--- src/rtl/seq_detector_param.sv ---
// Runtime-programmable serial pattern detector (Mealy), overlap/non-overlap.
// Ports: clk, rst (sync, active-high), in_valid/in stream, cfg_load/
// cfg_pattern/cfg_overlap config, count_clr; outputs detected (comb),
// match_count (saturating), count_sat (sticky), fill_level.
module seq_detector_param #(
  parameter int               PAT_W       = 4,
  parameter int               CNT_W       = 8,
  parameter logic [PAT_W-1:0] RST_PATTERN = PAT_W'(4'b1011),
  parameter logic             RST_OVERLAP = 1'b1
) (
  input  logic                     clk,
  input  logic                     rst,
  input  logic                     in_valid,
  input  logic                     in,
  input  logic                     cfg_load,
  input  logic [PAT_W-1:0]         cfg_pattern,
  input  logic                     cfg_overlap,
  input  logic                     count_clr,
  output logic                     detected,
  output logic [CNT_W-1:0]         match_count,
  output logic                     count_sat,
  output logic [$clog2(PAT_W)-1:0] fill_level
);

  localparam int FW = $clog2(PAT_W);
  localparam logic [FW-1:0] FULL = FW'(PAT_W - 1);
  localparam logic [CNT_W-1:0] CMAX = '1;

  logic [PAT_W-1:0] pat_q;
  logic             ovl_q;
  logic [PAT_W-2:0] hist;
  logic [FW-1:0]    fill;
  logic [PAT_W-1:0] cand;
  logic             take;
  logic [CNT_W-1:0] cnt_base;
  logic [CNT_W-1:0] cnt_next;
  logic             sat_base;
  logic             sat_next;

  // A load cycle discards the incoming bit entirely.
  assign take = in_valid & ~cfg_load;
  assign cand = {hist, in};
  assign detected = take & (fill == FULL) & (cand == pat_q);
  assign fill_level = fill;

  // Clear acts before the increment so clear+match leaves a count of 1.
  always_comb begin
    cnt_base = count_clr ? '0 : match_count;
    sat_base = count_clr ? 1'b0 : count_sat;
    cnt_next = cnt_base;
    if (detected && cnt_base != CMAX)
      cnt_next = cnt_base + CNT_W'(1);
    sat_next = sat_base | (cnt_next == CMAX);
  end

  always_ff @(posedge clk) begin
    if (rst) begin
      pat_q       <= RST_PATTERN;
      ovl_q       <= RST_OVERLAP;
      hist        <= '0;
      fill        <= '0;
      match_count <= '0;
      count_sat   <= 1'b0;
    end else if (cfg_load) begin
      pat_q       <= cfg_pattern;
      ovl_q       <= cfg_overlap;
      hist        <= '0;
      fill        <= '0;
      match_count <= '0;
      count_sat   <= 1'b0;
    end else begin
      match_count <= cnt_next;
      count_sat   <= sat_next;
      if (take) begin
        // Non-overlap: matched bits are consumed, history restarts.
        if (detected && !ovl_q) begin
          hist <= '0;
          fill <= '0;
        end else begin
          hist <= cand[PAT_W-2:0];
          if (fill != FULL)
            fill <= fill + FW'(1);
        end
      end
    end
  end

endmodule

--- config.mk ---
export PLATFORM = ihp-sg13g2
export DESIGN_NAME = seq_detector_param
export DESIGN_NICKNAME = d
export VERILOG_FILES = /design/src/rtl/seq_detector_param.sv
export SDC_FILE = /design/constraint.sdc
export NUM_CORES = 1
export LEC_CHECK = 0
export BUFFER_PORTS_ARGS = -buffer_cell sg13g2_buf_4
export CORE_MARGIN = 24
export CORE_UTILIZATION = 25
export DETAILED_ROUTE_END_ITERATION = 8
export GPL_TIMING_DRIVEN = 1
export PLACE_DENSITY_LB_ADDON = 0.12
export REMOVE_ABC_BUFFERS = 1
export SLEW_MARGIN = 15
export SYNTH_ARGS = -nofsm -noshare
export SYNTH_HDL_FRONTEND = slang
export SYNTH_SLANG_ARGS = --single-unit
export TNS_END_PERCENT = 1
--- constraint.sdc ---
create_clock -name clk -period 1 [get_ports clk]
set_input_delay 0.15 -clock clk [delete_from_list [all_inputs] [get_ports clk]]
set_output_delay 0.15 -clock clk [all_outputs]
set_load 0.01 [all_outputs]
==> implementation parameters, run 1 <==
Parameter                              Value

Synth
  Synth Area per Inst    16.7 um2
  Netlist area before placement    1880 um2
  Top cells by area in the synthesized netlist    sg13g2_dfrbpq_1 49%, sg13g2_a21oi_1 4.8%, sg13g2_mux2_1 3.9%, sg13g2_nand3b_1 3.4%, sg13g2_xor2_1 3.1%
  Cell type with the largest total area after synthesis    sg13g2_dfrbpq_1
  Register area share after synthesis    0.495
  Leading post-synthesis cells by instance count    19 x sg13g2_dfrbpq_1, 10 x sg13g2_a21oi_1, 7 x sg13g2_nand2_1, 7 x sg13g2_nor2_1
  Cell variety after synth    27
  Dominant cell by count in the synthesized netlist    sg13g2_dfrbpq_1
  Cells after synthesis    113
  Yosys warning total    1
  Most frequently used flop master after synthesis    sg13g2_dfrbpq_1
  FF+latch count, synth    19
  Post-synth top area share    0.495

Floorplan
  Site row count    22
  Initial core utilization    0.262
  Y dimension of the die    135 um
  Number of well taps    0
  Total Die Area    18200 um2
  Area inside the core boundary    7190 um2
  DIE WIDTH    135 um
  I/O pin total    23

Placed design
  HPWL after DPL    3.17 mm
  Pre-CTS setup slack    -0.150 ns
  Gp weighted congestion    0.509
  PortBufs    22

Job
  Max Cap Viol    0

Global route
  Antenna violations before repair    0
  Maximum number of pins on one net before global-route repair    9
  GRT Util Overall    0.0312
  Sum of overflow across all layers after global routing    0
  First-pass GRT wire length    6.11 mm
  Via count of the first global-routing pass    1015

STA
  Number of endpoints failing setup at the final stage    14
  Final Hold Violating Endpoints    0
  Total Negative Setup Slacks    -0.978 ns
  Number of max-fanout violations in the final report    0
  Achievable clock frequency    888 MHz
  Share of the clock period used by the worst path    1.13
  Tightest hold margin    0.102 ns
  Tightest slew margin relative to the limit    0.927
  RSZ-0062 raised after global routing    true
  Actual slew at the worst max-slew pin    0.184 ns
  Final setup skew    0.00320 ns
  Clock period minus worst slack    1.13 ns
  Worst setup slack after layout    -0.126 ns
  Total count of max-transition violations in the final report    0

Critical path
  Endpoint class of the critical path    flip-flop
  Critical path data required time    1.06 ns
  Arr. time, crit path    1.19 ns
  Setup crit start kind    flip-flop
  Maximum net fanout on the critical path    6
  Type of the setup path with the least slack    reg -> reg

Clocking
  Clock-pin slew on the worst setup and hold paths    0.04 ns
  Number of sinks on the clock net    19
  Num CTS Buffers    5
  Count of H-tree levels built during CTS    2
  Clk Tree Root Cell    sg13g2_buf_4
  Clock Latency Late Sink    0.19 ns
  Clock tree from TritonCTS    built
  Maximum clock path buffer count    2

Detailed routing
  Antenna Nets Post-Route    0
  First-pass detailed-route iteration total    4
  Total Routed Length    3.81 mm
  Detail-routed net length per standard cell    19.6 um
  Via density    4.84
  DR DRC count    0
  Initial drt markers    41
  Via count    939

Cells and area
  Area used by sequential logic in the layout    938 um2
  Syn-to-layout area delta    44.2%
  Number of fill cells in the layout    484
  Fraction of final layout cells with drive strength greater than 1    0.237
  Multi-input gate area    902 um2
  Number of nets in the layout    206
  N_diodes    0
  Final core utilization    0.378

Power and ir drop
  Highest ir drop seen on vdd    0.00360 V
  Static Leakage    288 nW
  Power density cells    552 nW/um2

Status
  Run status    complete, but fails checks
  Failing checks    negative setup slack

Min path
  Path type of the worst min-delay path    in -> reg
[flip-flops by register name, summed over array words and instances (netlist names)]
name / cells
hist: 3
count_sat: 1
pat_q: 4
match_count: 8
fill_level: 2
ovl_q: 1
[critical path: stages (launching register included)]
cell,delay [ns]
sg13g2_dfrbpq_2,0.19
sg13g2_xor2_1,0.12
sg13g2_nor4_2,0.21
sg13g2_nand3b_1,0.16
sg13g2_buf_4,0.12
sg13g2_or3_1,0.14
sg13g2_a21oi_1,0.06
[final cells by class]
class | instances | share of cell area
Sequential cell | 19 | 0.346
Multi-Input combinational cell | 83 | 0.332
Timing Repair Buffer | 61 | 0.230
Tie cell | 19 | 0.0508
Clock buffer | 5 | 0.0268
Inverter | 6 | 0.0120
Clock inverter | 1 | 0.00201
[placed cells by master, fill, tap and decap left out]
| cell | instances |
|---|---|
| sg13g2_nand2_1 | 7 |
| sg13g2_o21ai_1 | 6 |
| sg13g2_nor2_1 | 7 |
| sg13g2_buf_1 | 33 |
| sg13g2_buf_2 | 4 |
| sg13g2_a21oi_1 | 7 |
| sg13g2_and3_1 | 1 |
| sg13g2_nand3_1 | 5 |
| sg13g2_and2_1 | 3 |
| sg13g2_a22oi_1 | 1 |
| sg13g2_nor2b_1 | 3 |
| sg13g2_a21o_1 | 1 |
| sg13g2_buf_4 | 29 |
| sg13g2_tiehi | 19 |
| sg13g2_or2_1 | 5 |
| sg13g2_xor2_1 | 4 |
| sg13g2_inv_1 | 7 |
| sg13g2_dfrbpq_2 | 4 |
| sg13g2_nor2_2 | 1 |
| sg13g2_mux2_2 | 1 |
| sg13g2_nand4_1 | 3 |
| sg13g2_nand3b_1 | 5 |
| sg13g2_nor3_2 | 2 |
| sg13g2_dfrbpq_1 | 15 |
| sg13g2_nand2b_1 | 6 |
| sg13g2_nor3_1 | 2 |
| sg13g2_a21oi_2 | 3 |
| sg13g2_or3_1 | 4 |
| sg13g2_nor4_2 | 2 |
| sg13g2_mux2_1 | 4 |
[power by group]
group / internal (W) / switching [W]
combinational: 0.0000573 / 0.0000469
clock: 0.000187 / 0.000170
sequential: 0.00103 / 0.00000559
total: 0.00127 / 0.000223
[routing by layer]
| metal | wire, um | track usage |
|---|---|---|
| Metal4 | 34 | 0 |
| Metal2 | 1880 | 0.0689 |
| Metal5 | 0 | 0 |
| Metal3 | 1890 | 0.0569 |
[cell families after synthesis]
family,Yosys count,synth area share
XOR/XNOR,4,0.0309
multiplexers,5,0.0492
AO/OA/AOI/OAI,18,0.0897
flip-flops,19,0.495
AND/OR/NAND/NOR,56,0.287
other,1,0.00386
buffers and inverters,10,0.0444
[metrics by stage]
stage / power, W / cell area, um2 / instances
CTS: 0.00151 / 2670 / 193
floorplan: 0.00109 / 1960 / 127
finish: 0.00150 / 2710 / 194
detailed placement: 0.00115 / 2570 / 186
global placement: 0.00114 / 2570 / 186
global route: 0.00156 / 2710 / 194
[final timing paths]
path                    end  slack, ns  startpoint  cells after the start
max          match_count[3]      -0.13     hist[0]                      6
max reg2reg  match_count[3]      -0.13     hist[0]                      6
min                pat_q[2]       0.10         rst                      2
min reg2reg       count_sat       0.30   count_sat                      2
[repair_timing]
item                       CTS  global route
cloned                       0             0
setup buffers                1             1
pin swaps                   16             3
setup endpoints to repair   15            15
resized for setup            2             8
hold buffers                 0             0
Note: power is estimated with default switching activity, not from simulation.
==> inputs of run 2 (changes only) <==
==> constraint.sdc (replaced) <==
create_clock -name clk -period 1 [get_ports clk]
set_input_delay 0.2 -clock clk [delete_from_list [all_inputs] [get_ports clk]]
set_output_delay 0.2 -clock clk [all_outputs]
set_load 0.01 [all_outputs]
==> implementation parameters, run 2 (synthesis gave the netlist of run 1 again) <==
Parameter                              Value

Detailed routing
  DR DRC count    0 (unchanged)
  Total Routed Length    3.90 mm (was 3.81 mm)
  Total length of routed Metal4 wires    3 um (was 34 um)
  Via density    4.71 (was 4.84)
  Metal2 WL    2.04 mm (was 1.88 mm)
  First-pass detailed-route iteration total    4 (unchanged)
  Antenna Nets Post-Route    0 (unchanged)
  Detail-routed net length per standard cell    19.6 um (about the same)
  Initial drt markers    37 (was 41)
  Via count    938 (was 939)
  Routed length on Metal3    1.86 mm (was 1.89 mm)

Critical path
  Arr. time, crit path    0.96 ns (was 1.19 ns)
  Buffer and inverter count on the worst path    2 (was 1)
  Setup crit start kind    flip-flop (unchanged)
  Type of the setup path with the least slack    reg -> out (was reg -> reg)
  Critical Path Slowest Stage Cell    sg13g2_dfrbpq_2 (was sg13g2_nor4_2)
  Series of cell instances along the critical path    xor2_1 > buf_1 > or3_1 > nor4_2 > buf_4 (was xor2_1 > nor4_2 > nand3b_1 > buf_4 > or3_1 > a21oi_1)
  Endpoint class of the critical path    output pin (was flip-flop)
  Critical path data required time    0.80 ns (was 1.06 ns)
  Delay of the slowest cell on the worst path    0.19 ns (was 0.21 ns)
  Register-to-register setup slack    -0.14 ns (was -0.13 ns)
  Kind of cell with the highest combined delay on the critical path    simple AND/OR/NAND/NOR gates (unchanged)
  Maximum net fanout on the critical path    2 (was 6)

Status
  Run status    complete, but fails checks (unchanged)
  Failing checks    negative setup slack (unchanged)

Power and ir drop
  Sequential share of power    0.690 (was 0.692)
  Portion of total power attributed to the clock network    0.240 (was 0.239)
  Power density cells    547 nW/um2 (was 552 nW/um2)
  Highest ir drop seen on vdd    0.00339 V (was 0.00360 V)
  Combinational group share of total power    0.069 (was 0.070)
  Net Switching    0.000226 W (was 0.000223 W)
  Static Leakage    286 nW (was 288 nW)
  Switching share of total power    0.151 (was 0.149)
  Design internal power    0.00127 W (about the same)

Clocking
  Count of H-tree levels built during CTS    2 (unchanged)
  Clock tree from TritonCTS    built (unchanged)
  Clock Latency Late Sink    0.19 ns (about the same)
  Number of sinks on the clock net    19 (unchanged)
  Num CTS Buffers    5 (unchanged)
  Maximum clock path buffer count    2 (unchanged)
  Clock-pin slew on the worst setup and hold paths    0.04 ns (about the same)
  Clk Tree Root Cell    sg13g2_buf_4 (unchanged)

STA
  Number of max-fanout violations in the final report    0 (unchanged)
  Number of endpoints failing setup at the final stage    15 (was 14)
  Total count of max-transition violations in the final report    0 (unchanged)
  Total Negative Setup Slacks    -1.21 ns (was -0.978 ns)
  Achievable clock frequency    863 MHz (was 888 MHz)
  Worst setup slack after layout    -0.158 ns (was -0.126 ns)
  Clock period minus worst slack    1.16 ns (was 1.13 ns)
  Final Hold Violating Endpoints    0 (unchanged)
  Share of the clock period used by the worst path    1.16 (was 1.13)
  Actual slew at the worst max-slew pin    0.185 ns (was 0.184 ns)
  RSZ-0062 raised after global routing    true (unchanged)
  Tightest slew margin relative to the limit    0.926 (was 0.927)
  Final setup skew    0.00256 ns (was 0.00320 ns)

Global route
  Via count of the first global-routing pass    1034 (was 1015)
  Sum of overflow across all layers after global routing    0 (unchanged)
  Maximum number of pins on one net before global-route repair    9 (unchanged)
  First-pass GRT wire length    6.15 mm (was 6.11 mm)
  Antenna violations before repair    0 (unchanged)
  GRT Util Overall    0.0322 (was 0.0312)

Cells and area
  Number of nets in the layout    211 (was 206)
  Fraction of final layout cells with drive strength greater than 1    0.226 (was 0.237)
  Largest Register    match_count (unchanged)
  Area used by sequential logic in the layout    938 um2 (unchanged)
  Commonest cells after routing, fill and taps aside    39 x sg13g2_buf_1, 29 x sg13g2_buf_4, 19 x sg13g2_tiehi, 15 x sg13g2_dfrbpq_1 (was 33 x sg13g2_buf_1, 29 x sg13g2_buf_4, 19 x sg13g2_tiehi, 15 x sg13g2_dfrbpq_1)
  Number of fill cells in the layout    491 (was 484)
  N_diodes    0 (unchanged)
  Final core utilization    0.382 (was 0.378)
  Commonest non-fill, non-tap cell in the layout    sg13g2_buf_1 (unchanged)
  Syn-to-layout area delta    45.9% (was 44.2%)
  Largest registers in the final layout    match_count: 8 flops, pat_q: 4 flops, hist: 3 flops (unchanged)
  Number of flip-flops in the largest register    8 (unchanged)
  Multi-input gate area    900 um2 (was 902 um2)

Placed design
  Gp weighted congestion    0.510 (was 0.509)
  PortBufs    22 (unchanged)
  HPWL after DPL    3.20 mm (was 3.17 mm)
  Pre-CTS setup slack    -0.228 ns (was -0.150 ns)

Floorplan
  DIE WIDTH    135 um (unchanged)
  I/O pin total    23 (unchanged)
  Number of well taps    0 (unchanged)
  Total Die Area    18200 um2 (unchanged)
  Site row count    22 (unchanged)
  Initial core utilization    0.262 (unchanged)
  Y dimension of the die    135 um (unchanged)
  Area inside the core boundary    7190 um2 (unchanged)

Job
  Max Cap Viol    0 (unchanged)

Min path
  Path type of the worst min-delay path    in -> reg (unchanged)
-- run 2: metal layers --
metal   GRT usage  part of all wire
Metal5          0                 0
Metal4          0           0.00077
Metal3     0.0553              0.48
Metal2     0.0757              0.52
-- run 2: per-stage QoR --
stage / power, W / area (um2) / hold slack [ns] / std cells
6_report: 0.00150 / 2750 / 0.152 / 199
3_5_place_dp: 0.00115 / 2600 / 0.286 / 190
2_1_floorplan: 0.00109 / 1960 / 0.253 / 127
4_1_cts: 0.00152 / 2700 / 0.143 / 197
5_1_grt: 0.00156 / 2750 / 0.144 / 199
3_3_place_gp: 0.00115 / 2600 / 0.283 / 190
-- run 2: repair_timing --
action	4_1_cts	5_1_grt
setup buffers	1	2
hold endpoints to repair	0	0
gates resized for setup	3	8
hold buffers	0	0
pin swaps	3	12
setup endpoints to repair	14	15
-- run 2: layout make-up --
cell class	count	area share
tie cells	19	0.0502
clock buffers	5	0.0264
clock inverters	1	0.00198
multi-input cells	83	0.328
flip-flops and latches	19	0.342
inverters	6	0.0119
repair buffers	66	0.240
-- run 2: final timing paths --
kind | startpoint | cells after the start | endpoint
max | pat_q[2] | 5 | detected
min | rst | 2 | pat_q[2]
max reg2reg | pat_q[0] | 6 | match_count[3]
min reg2reg | count_sat | 2 | count_sat
-- run 2: power groups by stage --
stage | clock (W) | sequential (W) | combinational [W]
5_1_grt | 0.000407 | 0.00104 | 0.000116
3_3_place_gp | 0 | 0.00105 | 0.0000999
4_1_cts | 0.000381 | 0.00103 | 0.000103
2_1_floorplan | 0 | 0.00104 | 0.0000445
6_report | 0.000361 | 0.00104 | 0.000104
3_5_place_dp | 0 | 0.00105 | 0.000101
